[src/rtl/raster_pkg.sv]
// raster_pkg: default extents and small helpers shared by the raster position generator
package raster_pkg;
  localparam int X_MAX_DEF  = 1920;
  localparam int Y_MAX_DEF  = 1080;
  localparam int LAYERS_DEF = 4;
  function automatic int cw(input int n);
    return (n > 1) ? $clog2(n) : 1;
  endfunction
  function automatic int clamp(input int v, input int mx);
    return (v == 0 || v > mx) ? mx : v;
  endfunction
endpackage

[src/rtl/wrap_cnt.sv]
// wrap_cnt: modulo-limit counter with a combinational carry on the wrapping step
module wrap_cnt #(
  parameter int W = 4
) (
  input  logic         clk,
  input  logic         reset,
  input  logic         en,
  input  logic [W:0]   limit,
  output logic [W-1:0] count,
  output logic         carry
);
  assign carry = en && ({1'b0, count} == limit - 1'b1);
  always_ff @(posedge clk)
    if (reset) count <= '0;
    else if (en) count <= carry ? '0 : count + 1'b1;
endmodule

[src/rtl/pixel_raster_counter.sv]
// pixel_raster_counter: layer-major (layer, x, y) raster walker with frame-latched extents
module pixel_raster_counter
  import raster_pkg::*;
#(
  parameter int X_MAX  = X_MAX_DEF,
  parameter int Y_MAX  = Y_MAX_DEF,
  parameter int LAYERS = LAYERS_DEF,
  parameter int X_W    = cw(X_MAX),
  parameter int Y_W    = cw(Y_MAX),
  parameter int L_W    = cw(LAYERS)
) (
  input  logic           clk,
  input  logic           reset,
  input  logic           pixelInc,
  input  logic           restart,
  input  logic [X_W-1:0] xActive,
  input  logic [Y_W-1:0] yActive,
  output logic [L_W-1:0] layer,
  output logic [X_W-1:0] x,
  output logic [Y_W-1:0] y,
  output logic           lineStart,
  output logic           frameStart
);
  logic [X_W:0] r_x_lim;
  logic [Y_W:0] r_y_lim;
  logic         r_line_start, r_frame_start;
  logic         w_clr, w_adv, w_l_carry, w_x_carry, w_y_carry;
  assign w_clr      = reset | restart;
  assign w_adv      = pixelInc & ~w_clr;
  assign lineStart  = r_line_start;
  assign frameStart = r_frame_start;
  wrap_cnt #(.W(L_W)) u_layer (
    .clk(clk), .reset(w_clr), .en(w_adv), .limit((L_W+1)'(LAYERS)),
    .count(layer), .carry(w_l_carry)
  );
  wrap_cnt #(.W(X_W)) u_x (
    .clk(clk), .reset(w_clr), .en(w_l_carry), .limit(r_x_lim),
    .count(x), .carry(w_x_carry)
  );
  wrap_cnt #(.W(Y_W)) u_y (
    .clk(clk), .reset(w_clr), .en(w_x_carry), .limit(r_y_lim),
    .count(y), .carry(w_y_carry)
  );
  // extents reload at every frame origin so the new frame's first line already uses them
  always_ff @(posedge clk) begin
    if (w_clr || w_y_carry) begin
      r_x_lim <= (X_W+1)'(clamp(int'(xActive), X_MAX));
      r_y_lim <= (Y_W+1)'(clamp(int'(yActive), Y_MAX));
    end
    r_line_start  <= w_x_carry & ~w_y_carry;
    r_frame_start <= ~reset & (restart | w_y_carry);
  end
endmodule

[config.mk]
export PLATFORM = ihp-sg13g2
export DESIGN_NAME = pixel_raster_counter
export DESIGN_NICKNAME = d
export VERILOG_FILES = /design/src/rtl/raster_pkg.sv /design/src/rtl/wrap_cnt.sv /design/src/rtl/pixel_raster_counter.sv
export SDC_FILE = /design/constraint.sdc
export NUM_CORES = 1
export LEC_CHECK = 0
export BUFFER_PORTS_ARGS = -buffer_cell sg13g2_buf_2
export CAP_MARGIN = 20
export CORE_MARGIN = 20
export CORE_UTILIZATION = 58
export CTS_CLUSTER_SIZE = 7
export DETAILED_ROUTE_END_ITERATION = 8
export GPL_ROUTABILITY_DRIVEN = 0
export PLACE_DENSITY = 0.82
export SLEW_MARGIN = 20
export SYNTH_ARGS = -nofsm -noshare
export SYNTH_HDL_FRONTEND = slang
export SYNTH_SLANG_ARGS = --single-unit
[constraint.sdc]
create_clock -name clk -period 2.5 [get_ports clk]
set_input_delay 0.5 -clock clk [delete_from_list [all_inputs] [get_ports clk]]
set_output_delay 0.5 -clock clk [all_outputs]
set_load 0.02 [all_outputs]
# After elaboration in Yosys (flattened, before gate mapping)
# Index checks and enable logic that the tools add are counted.
[totals]
ff_bits = 50
output_inout_bits = 26
wordCells = 38
[op_classes]
n_addsub = 5
n_lt_le_gt_ge = 2
eq_ne = 3
n_mux = 3
bitwise_logic = 8
reduce_logical = 8
[ops]
columns = ["op", "count"]
rows = [
  ["equality test 11 x 12 -> 1 bit", 2],
  ["subtractor 12 x 1 -> 12 bit, second input constant", 2],
  ["adder 11 x 1 -> 11 bit, second input constant", 2],
  ["greater-than comparator 11 bit, second input constant", 2],
  ["logical NOT 11 bit", 2],
  ["two-way mux 11 bit", 2],
  ["AND 1 bit", 3],
  ["logical AND 1 bit", 3],
  ["logical OR 1 bit", 3],
  ["inverter 1 bit", 3],
  ["adder 2 x 1 -> 2 bit, second input constant", 1],
  ["equality test 2 bit, second input constant", 1],
  ["two-way mux 2 bit", 1],
  ["OR 1 bit", 2],
]

# Longest topological paths before layout
# Gate-level depths: netlist (run 1).
[depth]
word_depth = 8
depth_mapped = 11
depth_no_buf = 7

# Hierarchy
# From an unflattened synthesis (run 1), not the netlist that was laid out.
[hier_totals]
hier_cells = 353
area_unflattened_um2 = 5498.9
[modules_own_cells]
columns = ["module", "instances", "cells_each", "area_per_inst_um2"]
rows = [
  ["wrap_cnt at u_x ...", 2, 106, 1565.8],
  ["pixel_raster_counter", 1, 122, 2091.7],
  ["wrap_cnt at u_layer", 1, 19, 275.8],
]

# Worst setup path before layout (run 1)
# No wires, ideal clock.
[synth_path]
kind = "register to register"
start = "register r_y_lim[1]"
end = "register r_y_lim[4]"
setup_time_ns = 0.122
t_arrival_ns = 1.650
t_required_ns = 2.378
setup_slack_ns = 0.728
path_stages_with_launch = 11
path_buffers = 3
synth_period_minus_slack_ns = 1.772
cell_sequence = "dfrbpq_1 or4_1 buf_2 nor3_1 mux2_1 a21oi_2 a21oi_1 buf_2 a21oi_2 buf_8 mux2_1"
[synth_between]
elab_chain_len = 4
[synth_lines]
columns = ["item", "line_no", "source"]
rows = [
  ["from (decl)", "pixel_raster_counter.sv:25", "logic [Y_W:0] r_y_lim;"],
  ["from (signal assigned)", "pixel_raster_counter.sv:48", "r_y_lim <= (Y_W+1)'(clamp(int'(yActive), Y_MAX));"],
  ["subtractor 12 x 1 -> 12 bit", "wrap_cnt.sv:12", "assign carry = en && ({1'b0, count} == limit - 1'b1);"],
  ["equality test 11 x 12 -> 1 bit", "wrap_cnt.sv:12", ""],
  ["logical AND 1 bit", "wrap_cnt.sv:12", ""],
  ["logical OR 1 bit", "pixel_raster_counter.sv:46", "if (w_clr || w_y_carry) begin"],
]
# No other way between the ends.
# A chain may end at the register's enable or synchronous reset.

# Final worst setup path (run 1)
[layout_path]
start = "register r_x_lim[1]"
end = "register r_x_lim[6]"
[layout_between]
elab_chain_len = 5
[layout_lines]
columns = ["item", "line_no", "source"]
rows = [
  ["from (decl)", "pixel_raster_counter.sv:24", "logic [X_W:0] r_x_lim;"],
  ["from (signal assigned)", "pixel_raster_counter.sv:47", "r_x_lim <= (X_W+1)'(clamp(int'(xActive), X_MAX));"],
  ["subtractor 12 x 1 -> 12 bit", "wrap_cnt.sv:12", ""],
  ["equality test 11 x 12 -> 1 bit", "wrap_cnt.sv:12", ""],
  ["logical AND 1 bit (2 in a row)", "wrap_cnt.sv:12", ""],
  ["logical OR 1 bit", "pixel_raster_counter.sv:46", ""],
]
# No other way between the ends.

==> impl_metrics.env, run 1 <==
export IMPL_status="finished clean"
export IMPL_cts_root_buf="buf_4"
export IMPL_finalPower_mw=1.57
export IMPL_cts_resized_gates=0
export IMPL_ys_types=32
export IMPL_core_um2=9430
export IMPL_die_h_um=140
export IMPL_cts_tree="done"
export IMPL_critPathSlowestCell="nor4_2"
export IMPL_peakVddDrop_mv=2.50
export IMPL_drtIter0Drc=202
export IMPL_grt_max_degree=9
export IMPL_first_pass_iters=4
export IMPL_synthFlopType="dfrbpq_1"
export IMPL_rsz0062_at_grt="false"
export IMPL_nFillCells=460
export IMPL_area_growth_pct=14.4
export IMPL_ys_warnings_count=1
export IMPL_wl_metal2_mm=6.21
export IMPL_p_per_area_nw_per_um2=235
export IMPL_min_delay_path_depth=1
export IMPL_port_buffers=51
export IMPL_maxCapViolCount=0
export IMPL_grtUsageTotal=0.0766
export IMPL_crit_required_ps=2610
export IMPL_fin_skew_ps=7.67
export IMPL_fin_util=0.710
export IMPL_finalWirelength_mm=10.8
export IMPL_wl_per_cell_um=22.0
export IMPL_synth_cells=387
export IMPL_synth_cell_area_um2=5850
export IMPL_slew_headroom=0.837
export IMPL_synth_common_cells="dfrbpq_1 (48), nand3_1 (41), nor2_1 (26)"
export IMPL_nNetsFinal=518
export IMPL_viasPerCell=5.88
export IMPL_fin_ws_ps=396
export IMPL_crit_chain="nor4_2, xnor2_1, nand2_1, nor4_1, nand3_1, buf_1, buf_1, buf_1, or3_1, nand3_1"
export IMPL_drive_gt1_frac=0.131
export IMPL_routed_wl_metal3_mm=3.98
export IMPL_start_util=0.620
export IMPL_synth_top_cell_by_area="dfrbpq_1"
export IMPL_insertedDiodeCount=0
export IMPL_worstSetupPathType="reg2reg"
export IMPL_yosysMostFrequentCell="dfrbpq_1"
export IMPL_grt_first_pass_wirelength_mm=17.2
export IMPL_path_depth=10
export IMPL_ant_nets=0
export IMPL_drv_fanout=0
export IMPL_cts_sink_count=48
export IMPL_via_count=2882
export IMPL_period_needed_ps=2100
export IMPL_yosys_top_cells_area="dfrbpq_1 (40%), nand3_1 (6.4%), mux2_1 (6.2%)"
export IMPL_setup_tns_final_ps=0
export IMPL_dp_hpwl_mm=8.75
export IMPL_ios=52
export IMPL_leakage_nw=201
export IMPL_end_kind="flip-flop"
export IMPL_ys_seq_area_frac=0.402
export IMPL_crit_family="simple AND/OR/NAND/NOR gates"
export IMPL_r2r_cells=10
export IMPL_row_count=25
export IMPL_worst_pin_slew_ps=410
export IMPL_clock_latency_ps=230
export IMPL_hold_violations=0
export IMPL_route_metal4_wl_um=540
export IMPL_clockBufferDepth=2
export IMPL_post_route_period_util=0.842
export IMPL_syn_area_per_cell_um2=15.1
export IMPL_arrival_ps=2210
export IMPL_dp_slack_ps=441
export IMPL_ys_ff_latch=48
export IMPL_htreeDepth=3
export IMPL_cts_buffers=9
export IMPL_path_max_fanout=8
export IMPL_drv_slew=0
export IMPL_hp_class="reg2reg"
export IMPL_drcViolationCount=0
export IMPL_cpPeakStageDelay_ps=320
export IMPL_fmax_mhz=475
export IMPL_n_tap_cell=0
export IMPL_cp_start_kind="flip-flop"
export IMPL_yosys_area_top_type_share=0.402
export IMPL_crit_buf_inv=3
export IMPL_finalSetupViolCount=0
export IMPL_die_area_um2=19700
export IMPL_antenna_found_initial=0
export IMPL_overflow=0
export IMPL_post_cts_repair_setup_buffers=0
export IMPL_holdWs_ps=331
export IMPL_cpMostUsedCell="buf_1"
export IMPL_clk_pin_slew_worst_paths_ps=50
export IMPL_cts_hold_buf=0
export IMPL_dieWidth_um=140
export IMPL_first_global_vias=2761
[through the flow]
step	cell area, µm²	cells
6_report	6700	490
5_1_grt	6700	490
4_1_cts	6700	490
3_5_place_dp	6570	481
3_3_place_gp	6570	481
2_1_floorplan	6190	434
[kinds of logic (layout without fill, tap and decap cells)]
group | after synthesis | count (layout) | share of synthesized area
compound gates | 59 | 59 | 0.104
xor+xnor | 28 | 28 | 0.0694
buf+inv | 36 | 92 | 0.0515
flops | 48 | 48 | 0.402
mux | 20 | 20 | 0.0620
other cells | 1 | 48 | 0.00124
simple gates | 195 | 195 | 0.310
[sequential cells by signal, indices dropped and copies added, names as in the netlist]
name and cells:
frameStart 1, lineStart 1, r_x_lim 11, r_y_lim 11
u_layer.count 2, u_x.count 11, u_y.count 11
[report_power, final]
group	switching (mW)	total, mW	internal [mW]
sequential	0.0316	1.11	1.08
combinational	0.0891	0.172	0.0831
clock	0.158	0.291	0.132
total	0.279	1.57	1.29
[per-layer routing]
| metal | GRT usage | vias to the layer above | part of all wire |
|---|---|---|---|
| Metal1 | - | 1560 | - |
| Metal2 | 0.217 | 1231 | 0.58 |
| Metal3 | 0.100 | 87 | 0.37 |
| Metal4 | 0.00475 | 4 | 0.050 |
| Metal5 | 0 | - | 0.0032 |
[worst paths after layout]
check,from,slack [ps],endpoint
hold / removal,r_y_lim[10],330,r_y_lim[10]
setup reg to reg,r_x_lim[1],400,r_x_lim[6]
hold reg to reg,r_y_lim[10],330,r_y_lim[10]
setup / recovery,r_x_lim[1],400,r_x_lim[6]
[area by class of cell]
type,instances,area [µm²],share of cell area
tie,48,348,0.0520
clock buffer,9,131,0.0195
sequential,48,2350,0.351
multi-input combinational,302,3190,0.477
inverter,13,70.8,0.0106
timing repair buffer,70,602,0.0899
[placed cells by master, fill, tap and decap left out, types with 3 or more instances in the layout]
cell and n:
buf_4 9, a22oi_1 17, nor3_1 15, dfrbpq_1 48
nand3_1 41, tiehi 48, or2_1 6, and3_1 4
nor4_1 5, nand2_1 19, nor2b_1 16, xnor2_1 17
a221oi_1 3, a21oi_1 11, and4_1 3, nand4_1 11
inv_1 13, xor2_1 11, nor2_1 26, nand2b_1 16
or3_1 10, nand3b_1 4, buf_2 52, o21ai_1 22
mux2_1 20, and2_1 17, buf_1 18, a21o_1 4
(Power assumes the default switching activity.)
==> inputs of run 2 (changes only) <==
==> constraint.sdc (replaced) <==
create_clock -name clk -period 1.98 [get_ports clk]
set_input_delay 0.396 -clock clk [delete_from_list [all_inputs] [get_ports clk]]
set_output_delay 0.396 -clock clk [all_outputs]
set_load 0.02 [all_outputs]
==> run 2 against run 1 <==
Combinational power increased by 31%. Critical path depth decreased by 2. Hold slack got worse by 41 ps. Count of clock-buffer cells in the layout unchanged. Register-to-register slack got worse by 250 ps. Die area unchanged. Non-clock buffer count increased by 12. Design area increased by 1.4%. Fmax increased by 15%. Clock skew decreased by 1.5 ps. Sequential power increased by 26%.
==> impl_metrics.env, run 2 (synthesis gave the netlist of run 1 again) <==
export IMPL_cts_hold_buf=0
export IMPL_path_max_fanout=8
export IMPL_fin_skew_ps=6.19
export IMPL_hp_class="in2reg"
export IMPL_wl_metal2_mm=6.27
export IMPL_drive_gt1_frac=0.131
export IMPL_row_count=25
export IMPL_port_buffers=51
export IMPL_power_switching_uw=355
export IMPL_overflow=0
export IMPL_drtIter0Drc=191
export IMPL_die_area_um2=19700
export IMPL_drv_fanout=0
export IMPL_htreeDepth=3
export IMPL_grt_max_degree=9
export IMPL_cts_sink_count=48
export IMPL_via_count=2930
export IMPL_finalInstanceArea_um2=6790
export IMPL_grtUsageTotal=0.0782
export IMPL_first_global_vias=2850
export IMPL_maxCapViolCount=0
export IMPL_finalWirelength_mm=11.1
export IMPL_p_sw_frac=0.179
export IMPL_hold_violations=0
export IMPL_worst_pin_slew_ps=241
export IMPL_rrSetupSlack_ps=150
export IMPL_setup_tns_final_ps=0
export IMPL_route_metal4_wl_um=643
export IMPL_period_needed_ps=1830
export IMPL_p_comb_frac=0.113
export IMPL_clock_latency_ps=230
export IMPL_n_tap_cell=0
export IMPL_cts_tree="done"
export IMPL_worstSetupPathType="reg2reg"
export IMPL_p_per_area_nw_per_um2=293
export IMPL_mostFrequentLayoutCell="buf_2"
export IMPL_first_pass_iters=4
export IMPL_wl_per_cell_um=22.1
export IMPL_die_h_um=140
export IMPL_slew_headroom=0.904
export IMPL_finalPower_mw=1.99
export IMPL_drcViolationCount=0
export IMPL_cts_root_buf="buf_4"
export IMPL_status="finished clean"
export IMPL_finalSetupViolCount=0
export IMPL_fmax_mhz=546
export IMPL_post_route_period_util=0.925
export IMPL_post_dp_cell_area_um2=6650
export IMPL_antenna_found_initial=0
export IMPL_cts_buffers=9
export IMPL_ant_nets=0
export IMPL_ios=52
export IMPL_drv_slew=0
export IMPL_power_frac_seq=0.702
export IMPL_clockBufferDepth=2
export IMPL_arrival_ps=1940
export IMPL_insertedDiodeCount=0
export IMPL_nNetsFinal=530
export IMPL_internal_power_mw=1.63
export IMPL_viasPerCell=5.84
export IMPL_cp_start_kind="flip-flop"
export IMPL_dp_hpwl_mm=9.03
export IMPL_routed_wl_metal3_mm=4.19
export IMPL_start_util=0.620
export IMPL_clk_pin_slew_worst_paths_ps=50
export IMPL_end_kind="flip-flop"
export IMPL_dieWidth_um=140
export IMPL_leakage_nw=197
export IMPL_core_um2=9430
export IMPL_rsz0062_at_grt="false"
export IMPL_p_clk_frac=0.185
export IMPL_peakVddDrop_mv=4.85
export IMPL_nFillCells=459
export IMPL_area_growth_pct=16.1
export IMPL_final_cell_mix="buf_2 (53), dfrbpq_1 (48), tiehi (48)"
export IMPL_crit_required_ps=2090
export IMPL_grt_first_pass_wirelength_mm=17.7
[run 2: cell types whose count changed in the layout (fill, tap and decap cells not counted), sizes merged]
cell,delta
buf,+12
[run 2: final cells by class]
type | instances | area, µm² | area share
tie cells | 48 | 348 | 0.0513
flip-flops and latches | 48 | 2350 | 0.346
inverters | 13 | 70.8 | 0.0104
multi-input cells | 302 | 3200 | 0.471
repair buffers | 82 | 691 | 0.102
clock buffers | 9 | 131 | 0.0192
[run 2: critical path, cell delays in order, from the launching register on]
cell and delay (ps):
dfrbpq_1 210, or4_1 330, o21ai_1 120, nand4_1 150, a221oi_1 240, a21oi_1 160
a21oi_2 150, buf_1 170, mux2_1 190
[run 2: through the flow]
step,instances,worst slack [ps],hold WS [ps],utilization
after floorplan,434,208,305,-
after global placement,492,120,317,0.704
after detailed placement,492,52.3,322,0.704
after CTS,501,30.2,274,0.718
after global routing,502,11.3,253,0.720
final,502,149,290,0.720
[run 2: power by group through the flow]
stage	logic [mW]	registers [mW]	clock network (mW)
6_report	0.225	1.40	0.367
4_1_cts	0.222	1.40	0.384
5_1_grt	0.249	1.40	0.415
2_1_floorplan	0.177	1.40	0
3_5_place_dp	0.221	1.41	0
3_3_place_gp	0.213	1.41	0
[run 2: worst paths after layout]
kind                             startpoint           to  cells past startpoint
worst max-delay path             r_y_lim[1]   r_y_lim[2]                      8
worst min-delay path                  reset   frameStart                      2
worst max register to register   r_y_lim[1]   r_y_lim[2]                      8
worst min register to register  r_y_lim[10]  r_y_lim[10]                      1
[run 2: layer usage]
layer   up-vias  track usage  share of wire
Metal2     1246        0.220           0.56
Metal4        0      0.00357          0.058
Metal3      100        0.104           0.38
Metal5        -            0              0
Metal1     1584            -              -
[run 2: repair_timing]
action                     CTS  global route
resized for setup            0             1
setup endpoints to repair    0            29
setup buffers                0             1
==> inputs of run 3 (changes only) <==
--- a/config.mk
+++ b/config.mk
@@ -7,6 +7,7 @@
 export LEC_CHECK = 0
 export BUFFER_PORTS_ARGS = -buffer_cell sg13g2_buf_2
 export CAP_MARGIN = 20
+export CORE_ASPECT_RATIO = 1.1
 export CORE_MARGIN = 20
 export CORE_UTILIZATION = 58
 export CTS_CLUSTER_SIZE = 7
==> run 3 against run 2 <==
Via count is 3.0% higher. Hold slack better by 3.6 ps. Clock power hardly changed. Critical path type unchanged. Register-to-register slack worse by 30 ps. Setup slack worse by 27 ps. Final cell count is 0.60% higher. Sequential power hardly changed. Die area hardly changed. Largest cell class unchanged. Utilization is 2.1 points lower.
==> impl_metrics.env, run 3 (synthesis gave the netlist of run 1 again) <==
export IMPL_status="finished clean"
export IMPL_grt_first_pass_wirelength_mm=17.7
export IMPL_area_growth_pct=16.4
export IMPL_critPathSlowestCell="or4_1"
export IMPL_post_route_period_util=0.938
export IMPL_fin_ws_ps=123
export IMPL_clk_pin_slew_worst_paths_ps=40
export IMPL_grtUsageTotal=0.0780
export IMPL_crit_family="simple AND/OR/NAND/NOR gates"
export IMPL_overflow=0
export IMPL_end_kind="flip-flop"
export IMPL_cts_hold_buf=0
export IMPL_cts_buffers=9
export IMPL_cpMostUsedCell="buf_1"
export IMPL_port_buffers=51
export IMPL_hold_violations=0
export IMPL_wl_per_cell_um=22.1
export IMPL_row_count=27
export IMPL_start_util=0.600
export IMPL_die_h_um=145
export IMPL_dp_slack_ps=72.7
export IMPL_dieWidth_um=136
export IMPL_ios=52
export IMPL_final_cell_mix="buf_2 (53), dfrbpq_1 (48), tiehi (48)"
export IMPL_die_area_um2=19700
export IMPL_first_global_vias=2875
export IMPL_n_tap_cell=0
export IMPL_finalSetupViolCount=0
export IMPL_finalWirelength_mm=11.2
export IMPL_crit_chain="or4_1, buf_1, nor3_2, mux2_1, a21oi_2, a21oi_1, buf_1, buf_1, a22oi_1, nand3_1"
export IMPL_cpPeakStageDelay_ps=260
export IMPL_slew_headroom=0.882
export IMPL_p_per_area_nw_per_um2=293
export IMPL_path_max_fanout=5
export IMPL_worst_pin_slew_ps=295
export IMPL_cp_start_kind="flip-flop"
export IMPL_insertedDiodeCount=0
export IMPL_arrival_ps=1960
export IMPL_period_needed_ps=1860
export IMPL_crit_buf_inv=3
export IMPL_viasPerCell=5.98
export IMPL_fin_util=0.699
export IMPL_drcViolationCount=0
export IMPL_leakage_nw=215
export IMPL_antenna_found_initial=0
export IMPL_nNetsFinal=533
export IMPL_crit_required_ps=2080
export IMPL_mostFrequentLayoutCell="buf_2"
export IMPL_drive_gt1_frac=0.131
export IMPL_hp_class="in2reg"
export IMPL_worstSetupPathType="reg2reg"
export IMPL_htreeDepth=3
export IMPL_fin_skew_ps=6.50
export IMPL_peakVddDrop_mv=3.45
export IMPL_maxCapViolCount=0
export IMPL_setup_tns_final_ps=0
export IMPL_drv_fanout=0
export IMPL_first_pass_iters=4
export IMPL_rsz0062_at_grt="false"
export IMPL_fmax_mhz=538
export IMPL_cts_sink_count=48
export IMPL_ant_nets=0
export IMPL_grt_max_degree=9
export IMPL_dp_hpwl_mm=8.96
export IMPL_via_count=3019
export IMPL_clock_latency_ps=230
export IMPL_drv_slew=0
export IMPL_cts_tree="done"
export IMPL_cts_root_buf="buf_4"
export IMPL_drtIter0Drc=231
export IMPL_clockBufferDepth=2
export IMPL_core_um2=9750
run 3: report_power, final:
part,internal [mW],switching (mW)
combinational,0.111,0.118
sequential,1.36,0.0395
clock,0.167,0.202
run 3: area by class of cell:
| class | instances | area (µm²) |
|---|---|---|
| repair buffers | 85 | 713 |
| multi-input cells | 302 | 3200 |
| fillers | 487 | 2930 |
| flip-flops and latches | 48 | 2350 |
| clock buffers | 9 | 131 |
| inverters | 13 | 70.8 |
| tie cells | 48 | 348 |
run 3: what timing repair did:
action,4_1_cts,5_1_grt
setup buffers,0,6
endpoints found under the setup margin,0,24
resized for setup,0,1
hold endpoints to repair,0,0
run 3: through the flow:
| step | hold WS (ps) | total power, mW | cell area [µm²] | cells |
|---|---|---|---|---|
| 2_1_floorplan | 305 | 1.58 | 6190 | 434 |
| 3_3_place_gp | 319 | 1.62 | 6630 | 490 |
| 3_5_place_dp | 319 | 1.63 | 6630 | 490 |
| 4_1_cts | 279 | 2.00 | 6760 | 499 |
| 5_1_grt | 285 | 2.07 | 6810 | 505 |
| 6_report | 293 | 2.00 | 6810 | 505 |
run 3: path summary, 6_finish.rpt:
check              start           to  slack [ps]  depth (start not counted)
max           r_y_lim[1]   r_x_lim[6]         120                         10
min                reset   frameStart         290                          2
max reg2reg   r_y_lim[1]   r_x_lim[6]         120                         10
min reg2reg  r_y_lim[10]  r_y_lim[10]         340                          1
run 3: per-layer routing:
metal	up-vias	wire length, µm	track usage
Metal5	-	0	0
Metal4	0	448	0
Metal2	1334	6530	0.220
Metal3	89	4170	0.104
Metal1	1596	-	-
run 3: worst reg2reg max path: cells and delay by family, from the launching register on:
kind                   cells  stage delay (ps)
buffers and inverters      3              380
flip-flops                 1              220
AND/OR/NAND/NOR            3              500
multiplexers               1              230
AO/OA/AOI/OAI              3              410
